--- src/rtl/fp32_mul_operand_unpack.sv ---
// FP32 multiplier operand unpack stage: classifies operand pairs, builds special-case
// bypass results, and buffers them in a 2-entry FIFO. Optional macro FP_UNPACK_STATS_EN
// adds a saturating special-case event counter (special_count) with a clear input (stats_clr).
module fp32_mul_operand_unpack #(
  parameter int unsigned EXP_WIDTH      = 8,
  parameter int unsigned MANTISSA_WIDTH = 23
`ifdef FP_UNPACK_STATS_EN
  , parameter int unsigned CNT_WIDTH    = 16
`endif
) (
  input  logic                      clk,
  input  logic                      rst,
  input  logic                      in_valid,
  output logic                      in_ready,
  input  logic [31:0]               in_a,
  input  logic [31:0]               in_b,
  output logic                      out_valid,
  input  logic                      out_ready,
  output logic                      sign_x,
  output logic                      sign_y,
  output logic [EXP_WIDTH-1:0]      exp_x,
  output logic [EXP_WIDTH-1:0]      exp_y,
  output logic [MANTISSA_WIDTH-1:0] mantissa_x,
  output logic [MANTISSA_WIDTH-1:0] mantissa_y,
  output logic                      special,
  output logic [31:0]               special_result,
  output logic                      invalid
`ifdef FP_UNPACK_STATS_EN
  , input  logic                    stats_clr
  , output logic [CNT_WIDTH-1:0]    special_count
`endif
);

  localparam int unsigned W = 1 + EXP_WIDTH + MANTISSA_WIDTH;
  localparam logic [W-1:0] QNAN = {1'b0, {EXP_WIDTH{1'b1}}, 1'b1, {(MANTISSA_WIDTH-1){1'b0}}};

  typedef struct packed {
    logic                      sign_x;
    logic [EXP_WIDTH-1:0]      exp_x;
    logic [MANTISSA_WIDTH-1:0] man_x;
    logic                      sign_y;
    logic [EXP_WIDTH-1:0]      exp_y;
    logic [MANTISSA_WIDTH-1:0] man_y;
    logic                      special;
    logic [W-1:0]              special_result;
    logic                      invalid;
  } entry_t;

  entry_t     head, tail, new_entry;
  logic [1:0] count;
  logic       push, pop;

  logic                      sa, sb, s;
  logic [EXP_WIDTH-1:0]      ea, eb;
  logic [MANTISSA_WIDTH-1:0] ma, mb;
  logic                      nan_a, nan_b, inf_a, inf_b, zero_a, zero_b;

  assign sa = in_a[W-1];
  assign sb = in_b[W-1];
  assign s  = sa ^ sb;
  assign ea = in_a[W-2 -: EXP_WIDTH];
  assign eb = in_b[W-2 -: EXP_WIDTH];
  assign ma = in_a[MANTISSA_WIDTH-1:0];
  assign mb = in_b[MANTISSA_WIDTH-1:0];

  assign nan_a  = (ea == '1) && (ma != '0);
  assign nan_b  = (eb == '1) && (mb != '0);
  assign inf_a  = (ea == '1) && (ma == '0);
  assign inf_b  = (eb == '1) && (mb == '0);
  assign zero_a = (ea == '0);
  assign zero_b = (eb == '0);

  // Classify the incoming pair; denormals are flushed to signed zero.
  always_comb begin
    new_entry        = '0;
    new_entry.sign_x = sa;
    new_entry.exp_x  = zero_a ? '0 : ea;
    new_entry.man_x  = zero_a ? '0 : ma;
    new_entry.sign_y = sb;
    new_entry.exp_y  = zero_b ? '0 : eb;
    new_entry.man_y  = zero_b ? '0 : mb;
    if (nan_a || nan_b) begin
      new_entry.special        = 1'b1;
      new_entry.special_result = QNAN;
      new_entry.invalid        = 1'b1;
    end else if ((inf_a && zero_b) || (zero_a && inf_b)) begin
      new_entry.special        = 1'b1;
      new_entry.special_result = QNAN;
      new_entry.invalid        = 1'b1;
    end else if (inf_a || inf_b) begin
      new_entry.special        = 1'b1;
      new_entry.special_result = {s, {EXP_WIDTH{1'b1}}, {MANTISSA_WIDTH{1'b0}}};
    end else if (zero_a || zero_b) begin
      new_entry.special        = 1'b1;
      new_entry.special_result = {s, (W-1)'(0)};
    end
  end

  assign in_ready  = (count < 2'd2);
  assign out_valid = (count != 2'd0);
  assign push      = in_valid & in_ready;
  assign pop       = out_valid & out_ready;

  // Shift-style FIFO: head always holds the oldest entry so outputs come straight from flops.
  always_ff @(posedge clk or posedge rst) begin
    if (rst) begin
      count <= 2'd0;
      head  <= '0;
      tail  <= '0;
    end else begin
      case ({push, pop})
        2'b10: begin
          if (count == 2'd0) head <= new_entry;
          else               tail <= new_entry;
          count <= count + 2'd1;
        end
        2'b01: begin
          head  <= tail;
          tail  <= '0;
          count <= count - 2'd1;
        end
        // Push with pop only happens at count 1 (count 2 blocks push).
        2'b11: head <= new_entry;
        default: ;
      endcase
    end
  end

  assign sign_x         = head.sign_x;
  assign sign_y         = head.sign_y;
  assign exp_x          = head.exp_x;
  assign exp_y          = head.exp_y;
  assign mantissa_x     = head.man_x;
  assign mantissa_y     = head.man_y;
  assign special        = head.special;
  assign special_result = head.special_result;
  assign invalid        = head.invalid;

`ifdef FP_UNPACK_STATS_EN
  // Saturating count of special entries leaving the stage; clear wins over increment.
  always_ff @(posedge clk or posedge rst) begin
    if (rst) begin
      special_count <= '0;
    end else if (stats_clr) begin
      special_count <= '0;
    end else if (pop && head.special && (special_count != '1)) begin
      special_count <= special_count + CNT_WIDTH'(1);
    end
  end
`endif

endmodule

--- config.mk ---
export PLATFORM = asap7
export DESIGN_NAME = fp32_mul_operand_unpack
export DESIGN_NICKNAME = d
export VERILOG_FILES = /design/src/rtl/fp32_mul_operand_unpack.sv
export SDC_FILE = /design/constraint.sdc
export NUM_CORES = 1
export LEC_CHECK = 0
export ABC_AREA = 1
export BUFFER_PORTS_ARGS = -buffer_cell BUFx2_ASAP7_75t_R
export CAP_MARGIN = 15
export CORE_MARGIN = 2.5
export CORE_UTILIZATION = 56
export CORNER = TC
export CTS_CLUSTER_DIAMETER = 30
export CTS_CLUSTER_SIZE = 14
export DETAILED_ROUTE_END_ITERATION = 16
export PLACE_DENSITY = 0.82
export SLEW_MARGIN = 20
export SYNTH_ARGS = -nofsm -noshare
export SYNTH_HDL_FRONTEND = slang
export SYNTH_SLANG_ARGS = --single-unit
--- constraint.sdc ---
# times in ps, capacitances in fF
create_clock -name clk -period 420 [get_ports clk]
set_clock_uncertainty 10 [all_clocks]
set_input_delay 0 -clock clk [delete_from_list [all_inputs] [get_ports clk]]
set_output_delay 0 -clock clk [all_outputs]
set_load 2 [all_outputs]
After elaboration in Yosys (flattened, before gate mapping)
Cells that the tools add are included.
{"block": "totals", "in_bits": 68, "word_cells": 68, "output_inout_bits": 100, "mem_bits_rw": 0, "reg_bits": 198, "n_memories": 0, "latchBits": 0, "rom_bits": 0}
{"block": "op_classes", "shift": 0, "multipliers": 0, "add_sub_neg": 2, "n_div": 0, "bitwise_logic": 3, "reduce_logical": 22, "eq_ne": 7, "magnitude_cmp": 1, "mux": 14}
{"operator": "case mux 98 bit (3 select lines)", "count": 1}
{"operator": "two-way mux 98 bit", "count": 2}
{"operator": "case mux 98 bit (2 select lines)", "count": 1}
{"operator": "two-way mux 33 bit", "count": 3}
{"operator": "logical NOT 23 bit", "count": 2}
{"operator": "two-way mux 23 bit", "count": 2}
{"operator": "nonzero test 23 bit", "count": 2}
{"operator": "two-way mux 34 bit", "count": 1}
{"operator": "equality test 8 bit, second input constant", "count": 2}
{"operator": "logical NOT 8 bit", "count": 2}
{"operator": "two-way mux 8 bit", "count": 2}
{"operator": "logical AND 1 bit", "count": 6}
{"operator": "equality test 2 bit, second input constant", "count": 2}
{"operator": "logical OR 1 bit", "count": 4}
{"operator": "!= test 2 bit, second input constant", "count": 2}
{"operator": "case mux 2 bit (2 select lines)", "count": 1}
{"operator": "AND reduction 2 bit", "count": 2}
{"operator": "nonzero test 2 bit", "count": 2}
{"operator": "nonzero test 3 bit", "count": 1}
{"operator": "adder 2 x 1 -> 2 bit, second input constant", "count": 1}
{"operator": "AND 1 bit", "count": 2}
{"operator": "equality test 2 x 1 -> 1 bit, second input constant", "count": 1}
{"operator": "logical NOT 2 bit", "count": 1}
{"operator": "less-than comparator 2 bit, second input constant", "count": 1}
{"operator": "3 further kinds", "count": 3}

Depth between registers and ports, before layout
Gate-level depths: netlist of the first run.
{"block": "logic_depth", "ltp_word": 8, "mapped_depth": 9, "depth_no_buf": 9}

Least setup slack after synthesis of the first run
OpenSTA, ideal clock, no wires.
{"block": "synth_timing", "path_type": "register to register", "start": "reg count[1]", "end": "reg tail[36] in the netlist's numbering", "path_slack_ps": 126.6, "arrival_ps": 264.6, "setup_ps": 18.8, "synth_period_minus_slack_ps": 293.4, "stages_incl_launch_ff": 9, "cell_sequence": "DFFASRHQNx1 -> NAND2x2 -> NAND2x2 -> XOR2x2 -> NOR2x2 -> BUFx6f -> BUFx6f -> NOR2x1 -> AO21x2"}
{"block": "synth_via", "elab_chain_cells": 5, "word_cells_on_any_way": 11, "classes_between": "1 x order compare; 3 x eq/ne; 1 x mux; 2 x bitwise; 4 x reduce/logical"}
{"item": "start: declaration", "line_no": "50", "rtl": "logic [1:0] count;"}
{"item": "start signal: assignment", "line_no": "115", "rtl": "count <= count + 2'd1;"}
{"item": "start signal: assignment", "line_no": "120", "rtl": "count <= count - 2'd1;"}
{"item": "nonzero test 2 bit (*)", "line_no": "100", "rtl": "assign out_valid = (count != 2'd0);"}
{"item": "net out_valid", "line_no": "17", "rtl": "output logic out_valid,"}
{"item": "AND 1 bit (*)", "line_no": "102", "rtl": "assign pop = out_valid & out_ready;"}
{"item": "equality test 2 bit or equality test 2 x 1 -> 1 bit (tied branches)", "line_no": "111", "rtl": "case ({push, pop})"}
{"item": "!= test 2 bit (no line) or nonzero test 2 bit (tied branches)"}
{"item": "AND reduction 2 bit (no line)"}
{"item": "end signal: assignment", "line_no": "114", "rtl": "else tail <= new_entry;"}
{"item": "end: declaration", "line_no": "49", "rtl": "entry_t head, tail, new_entry;"}
The timed path passes the listed nets; every way through them passes the cells marked *.
A chain may end at the register's enable or synchronous reset.

Worst setup path in the final report of the first run
{"block": "layout_timing", "start": "reg count[0]", "end": "reg head, in the netlist mantissa_y[16]"}
{"block": "layout_via", "elab_chain_cells": 5, "word_cells_on_any_way": 12, "classes_between": "1 x order compare; 4 x eq/ne; 1 x mux; 2 x bitwise; 4 x reduce/logical"}
{"item": "less-than comparator 2 bit or nonzero test 2 bit (tied branches)", "line_no": "99, 100"}
{"item": "AND 1 bit (on tied branches)", "line_no": "101, 102"}
{"item": "equality test 2 bit or equality test 2 x 1 -> 1 bit (tied branches)", "line_no": "111"}
{"item": "!= test 2 bit (no line) or nonzero test 3 bit (tied branches)"}
{"item": "AND reduction 2 bit (no line)"}
{"item": "end signal: assignment", "line_no": "113", "rtl": "if (count == 2'd0) head <= new_entry;"}
{"item": "end signal: assignment", "line_no": "118", "rtl": "head <= tail;"}
{"item": "end signal: assignment", "line_no": "123", "rtl": "2'b11: head <= new_entry;"}
{"item": "end: declaration", "line_no": "49"}
Parallel ways exist; a longest one is shown, timed or not.

==> Implementation_results.wiki, run 1 <==
{| class="wikitable"
! Metric !! Value
|-
| Status || finished, final reports clean
|-
| Net Sw Frac || 0.378
|-
| Die area || 358 sq um
|-
| Maximum clock path buffer count || 2
|-
| Synthesis Warnings || 1
|-
| Crit Path Max Fanout || 23
|-
| Length of the first detailed-routing pass in iterations || 4
|-
| Clk root buf || BUFx4_ASAP7_75t_R
|-
| I/O pin count || 168
|-
| Parity-gate share of the synthesized area counting xor and xnor cells || 0.00295
|-
| Distinct cell type count of the synthesized netlist || 29
|-
| Leading cell type by number of instances after synthesis || DFFASRHQNx1_ASAP7_75t_R
|-
| Internal cell power || 1.48 mW
|-
| Measured slew at the worst slew-check pin || 189 ps
|-
| Row count || 50
|-
| Average wire length per cell after detail routing || 1.99 um
|-
| Number of antenna-violating nets in the routed design || 0
|-
| Unrepaired setup endpoints after global routing || no
|-
| Aggregate global-route resource usage || 0.0914
|-
| Number of buffer cells added on primary ports || 145
|-
| Share of power burned in combinational logic || 0.502
|-
| Share of flip-flops with an asynchronous set or reset after synthesis || 1.00
|-
| Pwr dens || 16000 nW/um^2
|-
| Final GP Congestion || 0.542
|-
| Synthesized instance count || 767
|-
| Adder-cell share of the synthesized area || 0
|-
| Vias per Instance || 6.31
|-
| Share of final-layout standard cells stronger than drive strength 1 || 0.466
|-
| Static leakage || 101 nW
|-
| Area fraction of the dominant cell type after synthesis || 0.481
|-
| Leading cell types by total area after synthesis || DFFASRHQNx1_ASAP7_75t_R, NOR2x1_ASAP7_75t_R, INVx1_ASAP7_75t_R
|-
| Number of global-route vias before repair || 8321
|-
| Class of the most critical hold timing path || in2reg
|-
| Period minus WS final || 360 ps
|-
| Total placed instance area || 124 sq um
|-
| Fraction of power consumed by the clock network || 0.160
|-
| Most frequent cells after synthesis || DFFASRHQNx1_ASAP7_75t_R, INVx1_ASAP7_75t_R, NOR2x1_ASAP7_75t_R
|-
| Layout overhead on the synthesized area || 37.5%
|-
| Number of DRC violations after detailed routing || 0
|-
| Synth Cell Area || 109 sq um
|-
| Power dissipated by switching net loads || 0.900 mW
|-
| Flops & latches, synth || 138
|-
| Count of clock tree sinks || 138
|-
| Final TNS setup || 0 ps
|-
| Critical path startpoint category || flip-flop
|-
| CTS tree || built
|-
| Final period utilization || 0.857
|-
| Critical path data required time || 474 ps
|-
| Worst setup EP type || flip-flop
|-
| Aggregate routed wire length || 2.82 mm
|-
| Main flop type after synthesis || DFFASRHQNx1_ASAP7_75t_R
|-
| Final HPWL from detailed placement || 1.73 mm
|-
| Sequential power share || 0.338
|-
| Critical setup path kind || reg2reg
|-
| Number of DRC markers in iteration 0 || 160
|-
| Overflow after GRT || 0
|-
| Ant. Diodes || 0
|-
| Final instance area || 149 sq um
|-
| Maximum level of the CTS H-tree || 4
|-
| Net count, final || 1368
|-
| Combinational family with the most area after synthesis || compound AO/OA/AOI/OAI gates
|-
| Area fraction in compound gates after synthesis || 0.231
|-
| Clock slew at the register clock pins of the worst setup and hold paths || 15 ps
|-
| Length of routed M3 wiring || 1.45 mm
|-
| Max-Cap Viols || 0
|-
| Number of endpoints with negative hold slack in the final report || 0
|-
| Max Slew Vio Count || 0
|-
| Arrival time of data at the critical path endpoint || 413 ps
|-
| Vertical die dimension || 18.9 um
|-
| Fmax || 2780 MHz
|-
| Total number of vias || 8905
|-
| Wire length on M2 || 883 um
|-
| Clock latency of the later-clocked register in the worst-skew pair || 83 ps
|-
| Register area share after synthesis || 0.481
|-
| Top cell type by total area after synthesis || DFFASRHQNx1_ASAP7_75t_R
|-
| Post-synthesis simple-gate area fraction || 0.178
|-
| # setup viols final || 0
|-
| Effective utilization at floorplan || 0.580
|-
| Detail Route M4 WL || 344 um
|-
| Global-route wire length before repair || 4.29 mm
|-
| Number of buffers added by the clock tree synthesis step || 17
|-
| Largest net degree at the start of global routing || 80
|-
| Total core area || 187 sq um
|-
| Worst IR Drop VDD || 6.55 mV
|-
| DIE WIDTH || 18.9 um
|-
| Headroom to the max-slew limit || 0.409
|-
| Mean post-synth cell area || 0.142 sq um
|}
## per-stage QoR
stage | util | hold WS [ps] | cells | setup WS, ps | power (mW)
4_1_cts | 0.779 | -49.0 | 1365 | 65.2 | 2.36
5_1_grt | 0.798 | 0.0942 | 1412 | 49.5 | 2.47
2_1_floorplan | - | -2.10 | 925 | 37.2 | 1.71
6_report | 0.798 | 1.67 | 1412 | 60.2 | 2.38
3_3_place_gp | 0.663 | 19.0 | 1106 | 99.7 | 1.86
3_5_place_dp | 0.663 | 19.1 | 1106 | 95.9 | 1.88
## layer usage
layer | share of wire | GRT usage | vias up
M3 | 0.52 | 0.191 | 653
M4 | 0.12 | 0.0347 | 117
M5 | 0.047 | 0.0335 | 0
M7 | 0 | 0 | -
M1 | - | - | 3353
M2 | 0.31 | 0.186 | 4782
M6 | 0 | 0 | 0
## timing repair
| action | 4_1_cts | 5_1_grt |
|---|---|---|
| endpoints found under the hold margin | 217 | 41 |
| hold buffers | 228 | 47 |
| setup buffers | 0 | 0 |
## worst max-delay path, cell delays in order, from the launching register on
cell	delay [ps]
DFFASRHQNx1_ASAP7_75t_R	83
NAND2x2_ASAP7_75t_R	22
NAND2x2_ASAP7_75t_R	19
NOR2x2_ASAP7_75t_R	34
INVx1_ASAP7_75t_R	26
BUFx3_ASAP7_75t_R	42
AND3x1_ASAP7_75t_R	33
BUFx2_ASAP7_75t_R	21
OA22x2_ASAP7_75t_R	22
BUFx2_ASAP7_75t_R	17
## path summary, 6_finish.rpt
check / from / end / slack (ps) / cells past startpoint
setup reg to reg: count[0] / mantissa_y[16] / 60 / 9
min in group asynchronous: rst / tail[87] / 5 / 7
hold reg to reg: tail[92] / tail[92] / 48 / 1
hold / removal: in_a[26] / tail[92] / 2 / 7
max in group asynchronous: rst / tail[32] / 320 / 7
setup / recovery: count[0] / mantissa_y[16] / 60 / 9
## logic make-up (layout without fill, tap and decap cells)
kind of cell	Yosys count	after routing
compound gates	215	215
simple gates	214	214
buf+inv	196	583
flops	138	138
other cells	2	160
xor+xnor	2	2
## cells in the final DEF (no fill, tap or decap)
cell type                count
BUFx2_ASAP7_75t_R          423
DFFASRHQNx1_ASAP7_75t_R    138
TIEHIx1_ASAP7_75t_R        138
INVx1_ASAP7_75t_R          117
NOR2x1_ASAP7_75t_R          83
AND2x2_ASAP7_75t_R          47
AOI21x1_ASAP7_75t_R         40
OA21x2_ASAP7_75t_R          36
AOI22x1_ASAP7_75t_R         34
AO21x2_ASAP7_75t_R          31
AO21x1_ASAP7_75t_R          25
AND3x1_ASAP7_75t_R          24
OA22x2_ASAP7_75t_R          24
OAI21x1_ASAP7_75t_R         24
NAND2x1_ASAP7_75t_R         23
OR3x1_ASAP7_75t_R           23
TIELOx1_ASAP7_75t_R         22
BUFx10_ASAP7_75t_R          18
BUFx3_ASAP7_75t_R            9
NAND3x1_ASAP7_75t_R          5
BUFx8_ASAP7_75t_R            5
AND4x1_ASAP7_75t_R           4
INVx4_ASAP7_75t_R            3
BUFx6f_ASAP7_75t_R           3
NAND2x2_ASAP7_75t_R          2
NOR2x2_ASAP7_75t_R           2
XOR2x2_ASAP7_75t_R           2
INVx3_ASAP7_75t_R            2
INVx2_ASAP7_75t_R            1
OR2x2_ASAP7_75t_R            1
OAI22x1_ASAP7_75t_R          1
BUFx4_ASAP7_75t_R            1
INVx5_ASAP7_75t_R            1
## cell type report
cell class	count	area, sq um
repair buffers	432	31.9
clock buffers	27	4.77
well taps	100	2.92
fillers	828	37.9
inverters	120	5.34
multi-input cells	431	44.8
tie cells	160	7.00
clock inverters	4	0.350
flip-flops and latches	138	52.3
## power by group through the flow
stage	clock network (mW)	logic [mW]	registers (mW)
after floorplan	0	0.908	0.798
after global placement	0	1.05	0.809
after detailed placement	0	1.07	0.811
after CTS	0.383	1.18	0.804
after global routing	0.396	1.26	0.817
final	0.381	1.20	0.807
## state kept, by name (all words and copies together) (netlist names)
signal          flops
tail               68
mantissa_x         23
mantissa_y         23
exp_x               8
exp_y               8
special_result      3
count               2
sign_x              1
sign_y              1
special             1
Note: power is estimated with default switching activity, not from simulation.
==> inputs of run 2 (changes only) <==
- CORE_MARGIN: 2.5 -> 1
- SKIP_CTS_REPAIR_TIMING: default -> 1
==> Implementation_results.wiki, run 2 (synthesized netlist as in run 1, its figures left out) <==
{| class="wikitable"
! Metric !! Value
|-
| Clock latency of the later-clocked register in the worst-skew pair || 82 ps
|-
| Count of clock tree sinks || 138
|-
| Unrepaired setup endpoints after global routing || no
|-
| Average wire length per cell after detail routing || 1.81 um
|-
| Failing checks || negative hold slack
|-
| # setup viols final || 0
|-
| Max Slew Vio Count || 0
|-
| Effective utilization at floorplan || 0.569
|-
| Row count || 51
|-
| Critical path startpoint category || flip-flop
|-
| Aggregate global-route resource usage || 0.104
|-
| Total number of vias || 8687
|-
| M4 layer usage reported by global route || 0.0312
|-
| Fmax || 2540 MHz
|-
| Net count, final || 1320
|-
| Layout overhead on the synthesized area || 34.7%
|-
| M2 Track Usage GR || 0.246
|-
| Critical path data required time || 473 ps
|-
| Number of antenna-violating nets in the routed design || 0
|-
| Number of DRC markers in iteration 0 || 142
|-
| Setup Slack @ Placement || 59.1 ps
|-
| Class of the most critical hold timing path || in2reg
|-
| Ant. Diodes || 0
|-
| Vias per Instance || 6.36
|-
| Aggregate routed wire length || 2.47 mm
|-
| Maximum level of the CTS H-tree || 4
|-
| Clk root buf || BUFx4_ASAP7_75t_R
|-
| Number of buffers added by the clock tree synthesis step || 17
|-
| Measured slew at the worst slew-check pin || 224 ps
|-
| Number of buffer cells added on primary ports || 145
|-
| Final period utilization || 0.936
|-
| Worst IR Drop VDD || 6.81 mV
|-
| Share of final-layout standard cells stronger than drive strength 1 || 0.445
|-
| Worst hold stages || 3
|-
| Clock slew at the register clock pins of the worst setup and hold paths || 15 ps
|-
| Total Power || 2.37 mW
|-
| Reg2Reg Capture Point || mantissa_y[17]
|-
| Number of endpoints with negative hold slack in the final report || 26
|-
| Commonest non-fill, non-tap cells in the layout || BUFx2_ASAP7_75t_R, DFFASRHQNx1_ASAP7_75t_R, TIEHIx1_ASAP7_75t_R
|-
| Pwr dens || 16200 nW/um^2
|-
| Overflow after GRT || 0
|-
| Arrival time of data at the critical path endpoint || 446 ps
|-
| Final GP Congestion || 0.561
|-
| CTS tree || built
|-
| M3 track demand over resource || 0.201
|-
| Worst reg2reg setup slack || 27 ps
|-
| Post-layout worst setup margin || 26.9 ps
|-
| Vertical die dimension || 15.9 um
|-
| Global-route wire length before repair || 3.39 mm
|-
| Critical R2R Launch || count[1]
|-
| Length of the first detailed-routing pass in iterations || 4
|-
| Worst setup EP type || flip-flop
|-
| End point of the most critical hold path || mantissa_y[16]
|-
| Period minus WS final || 393 ps
|-
| Static leakage || 98.8 nW
|-
| Maximum clock path buffer count || 2
|-
| Status || finished, violations left
|-
| Routing layer with the top usage in global route || M2
|-
| Final TNS setup || 0 ps
|-
| Max-Cap Viols || 0
|-
| Critical setup path kind || reg2reg
|-
| Number of global-route vias before repair || 6895
|-
| Hold WS || -46.3 ps
|-
| Die area || 254 sq um
|-
| Largest net degree at the start of global routing || 71
|-
| Number of DRC violations after detailed routing || 0
|-
| Headroom to the max-slew limit || 0.299
|-
| Final instance area || 146 sq um
|-
| Flip-flop count of the largest register, all copies and words added || 68
|-
| Most flops, register || tail
|-
| Final HPWL from detailed placement || 1.48 mm
|-
| DIE WIDTH || 15.9 um
|-
| Most common library cell in the layout ignoring fill and taps || BUFx2_ASAP7_75t_R
|-
| Total placed instance area || 124 sq um
|-
| Crit Path Max Fanout || 38
|-
| I/O pin count || 168
|-
| Path depth of the worst reg2reg path || 8
|-
| Total core area || 191 sq um
|-
| Hold path start || in_b[16]
|}
## run 2: area by class of cell
cell class                      instances  area, sq um
Sequential cell                       138         52.3
Multi-Input combinational cell        431         44.8
Fill cell                             926         44.8
Timing Repair Buffer                  384         28.8
Tie cell                              160         7.00
Inverter                              120         5.34
Clock buffer                           23         4.43
Tap cell                              102         2.97
Clock inverter                          8        0.685
## run 2: how the worst max path moves through the flow
stage	slack, ps	endpoint	from	depth (start not counted)
after floorplan	37	count[0]	rst	1
after global placement	63	exp_x[1]	count[0]	4
after detailed placement	59	tail[32]	count[1]	7
after CTS	55	exp_x[4]	count[0]	4
after global routing	15	mantissa_y[17]	count[1]	8
final	27	mantissa_y[17]	count[1]	8
## run 2: routing by layer
metal	vias to the layer above	wire [um]
M7	-	0
M6	0	0
M5	0	107
M4	117	289
M3	626	1260
M2	4687	814
M1	3257	-
## run 2: metrics by stage
stage | utilization | std cells
finish | 0.766 | 1366
global placement | 0.651 | 1105
floorplan | - | 925
CTS | 0.678 | 1136
global route | 0.766 | 1366
detailed placement | 0.651 | 1105
## run 2: critical path, stage by stage, from the launching register on
cell	delay, ps
DFFASRHQNx1_ASAP7_75t_R	79
AND2x2_ASAP7_75t_R	74
NOR2x2_ASAP7_75t_R	28
INVx1_ASAP7_75t_R	13
BUFx3_ASAP7_75t_R	55
AND3x1_ASAP7_75t_R	37
BUFx2_ASAP7_75t_R	21
OA22x2_ASAP7_75t_R	22
BUFx2_ASAP7_75t_R	18
## run 2: power breakdown
| group | internal (mW) | switching (mW) |
|---|---|---|
| sequential | 0.678 | 0.127 |
| clock | 0.225 | 0.158 |
| combinational | 0.570 | 0.610 |
| total | 1.47 | 0.895 |
==> inputs of run 3 (changes only) <==
- ABC_CLOCK_PERIOD_IN_PS: default -> 490
- CORE_MARGIN: 1 -> 1.2
- CORE_UTILIZATION: 56 -> 60
- PLACE_DENSITY: 0.82 -> 0.87
- clock period: 420 -> 490 ps (I/O delays scaled with it)
==> Implementation_results.wiki, run 3 (synthesized netlist as in run 1, its figures left out) <==
{| class="wikitable"
! Metric !! Value
|-
| Crit path from || count[1]
|-
| Reg2Reg Capture Point || mantissa_y[11]
|-
| Fraction of power consumed by the clock network || 0.163
|-
| Util after Layout || 0.828
|-
| Most common library cell in the layout ignoring fill and taps || BUFx2_ASAP7_75t_R
|-
| I/O pin count || 168
|-
| Length of the first detailed-routing pass in iterations || 4
|-
| Class of the most critical hold timing path || in2reg
|-
| Final instance area || 147 sq um
|-
| Total placed instance area || 124 sq um
|-
| Number of endpoints with negative hold slack in the final report || 32
|-
| Maximum level of the CTS H-tree || 4
|-
| Worst reg2reg setup slack || 64 ps
|-
| Share of final-layout standard cells stronger than drive strength 1 || 0.447
|-
| Total Power || 2.05 mW
|-
| Global-route wire length before repair || 3.55 mm
|-
| Clock slew at the register clock pins of the worst setup and hold paths || 15 ps
|-
| Worst setup endpoint || mantissa_y[11]
|-
| Arrival time of data at the critical path endpoint || 480 ps
|-
| Ant. Diodes || 0
|-
| Critical path data required time || 544 ps
|-
| Total core area || 177 sq um
|-
| # setup viols final || 0
|-
| Largest net degree at the start of global routing || 103
|-
| Critical R2R Launch || count[1]
|-
| Vias per Instance || 6.57
|-
| Overflow after GRT || 0
|-
| Final period utilization || 0.869
|-
| Sequential power share || 0.338
|-
| Max Slew Vio Count || 0
|-
| Power dissipated by switching net loads || 0.794 mW
|-
| Die area || 251 sq um
|-
| Path depth of the worst reg2reg path || 8
|-
| Worst IR Drop VDD || 6.79 mV
|-
| Critical path startpoint category || flip-flop
|-
| Critical setup path kind || reg2reg
|-
| Effective utilization at floorplan || 0.613
|-
| Final HPWL from detailed placement || 1.55 mm
|-
| Internal cell power || 1.26 mW
|-
| Aggregate routed wire length || 2.69 mm
|-
| Vertical die dimension || 15.9 um
|-
| Pwr dens || 14000 nW/um^2
|-
| Max-Cap Viols || 0
|-
| Unrepaired setup endpoints after global routing || no
|-
| Static leakage || 99.4 nW
|-
| Final TNS setup || 0 ps
|-
| CTS tree || built
|-
| Number of buffer cells added on primary ports || 145
|-
| Worst hold stages || 3
|-
| Net Sw Frac || 0.387
|-
| Post-layout worst setup margin || 64.4 ps
|-
| Final GP Congestion || 0.562
|-
| Average wire length per cell after detail routing || 1.97 um
|-
| Number of buffers added by the clock tree synthesis step || 17
|-
| Setup Slack @ Placement || 110 ps
|-
| Detail Route M4 WL || 357 um
|-
| Period minus WS final || 426 ps
|-
| Row count || 49
|-
| Status || finished, violations left
|-
| Clk root buf || BUFx4_ASAP7_75t_R
|-
| Number of DRC markers in iteration 0 || 240
|-
| Failing checks || negative hold slack
|-
| Length of routed M3 wiring || 1.36 mm
|-
| Total number of vias || 8965
|-
| Headroom to the max-slew limit || 0.229
|-
| Number of global-route vias before repair || 7193
|-
| Share of power burned in combinational logic || 0.499
|-
| Wire length on M2 || 837 um
|-
| Cell Count, Final, Fillers Out || 1365
|-
| DIE WIDTH || 15.9 um
|-
| Measured slew at the worst slew-check pin || 247 ps
|-
| Count of clock tree sinks || 138
|-
| Layout overhead on the synthesized area || 35.0%
|-
| Most flops, register || tail
|-
| Commonest non-fill, non-tap cells in the layout || BUFx2_ASAP7_75t_R, DFFASRHQNx1_ASAP7_75t_R, TIEHIx1_ASAP7_75t_R
|-
| Number of antenna-violating nets in the routed design || 0
|-
| Maximum clock path buffer count || 2
|-
| Number of DRC violations after detailed routing || 0
|-
| Clock latency of the later-clocked register in the worst-skew pair || 84 ps
|-
| Cell Count Post-Placement || 1100
|-
| Flip-flop count of the largest register, all copies and words added || 68
|-
| Worst setup EP type || flip-flop
|-
| Fmax || 2350 MHz
|-
| Hold WS || -48.2 ps
|-
| Net count, final || 1322
|-
| Crit Path Max Fanout || 23
|-
| Aggregate global-route resource usage || 0.110
|}
## run 3: cell count changes in the layout (fill, tap and decap cells not counted), moves of 2 or more
cell,change
BUFx3_ASAP7_75t_R,-2
BUFx8_ASAP7_75t_R,-2
INVx6_ASAP7_75t_R,+2
BUFx6f_ASAP7_75t_R,+3
## run 3: cell type report
type	instances	area, sq um
Tap cell	98	2.86
Inverter	120	5.34
Multi-Input combinational cell	431	44.8
Clock buffer	21	4.18
Timing Repair Buffer	386	29.2
Fill cell	721	30.5
Clock inverter	11	1.01
Tie cell	160	7.00
Sequential cell	138	52.3
## run 3: worst min path at each step
stage	slack, ps	start	end
2_1_floorplan	-2	in_valid	count[1]
3_3_place_gp	22	in_valid	count[1]
3_5_place_dp	21	in_valid	count[1]
4_1_cts	-68	in_valid	count[1]
5_1_grt	-51	in_b[14]	mantissa_y[14]
6_report	-48	in_b[20]	mantissa_y[20]
## run 3: metal layers
metal	vias to the layer above	track usage	part of all wire
M1	3262	-	-
M2	4783	0.255	0.31
M3	780	0.213	0.50
M4	140	0.0339	0.13
M5	0	0.0389	0.052
M6	0	0	0
M7	-	0	0
## run 3: power groups by stage
stage	clock [mW]	sequential, mW	combinational, mW
finish	0.335	0.693	1.02
global route	0.344	0.702	1.07
CTS	0.333	0.690	0.913
detailed placement	0	0.696	0.911
global placement	0	0.693	0.900
floorplan	0	0.684	0.779
## run 3: critical path: stages (launching register included)
cell                     delay, ps
DFFASRHQNx1_ASAP7_75t_R         81
AND2x2_ASAP7_75t_R              62
NOR2x2_ASAP7_75t_R              25
INVx1_ASAP7_75t_R               72
BUFx6f_ASAP7_75t_R              49
AND3x1_ASAP7_75t_R              29
BUFx2_ASAP7_75t_R               20
OA22x2_ASAP7_75t_R              22
BUFx2_ASAP7_75t_R               18
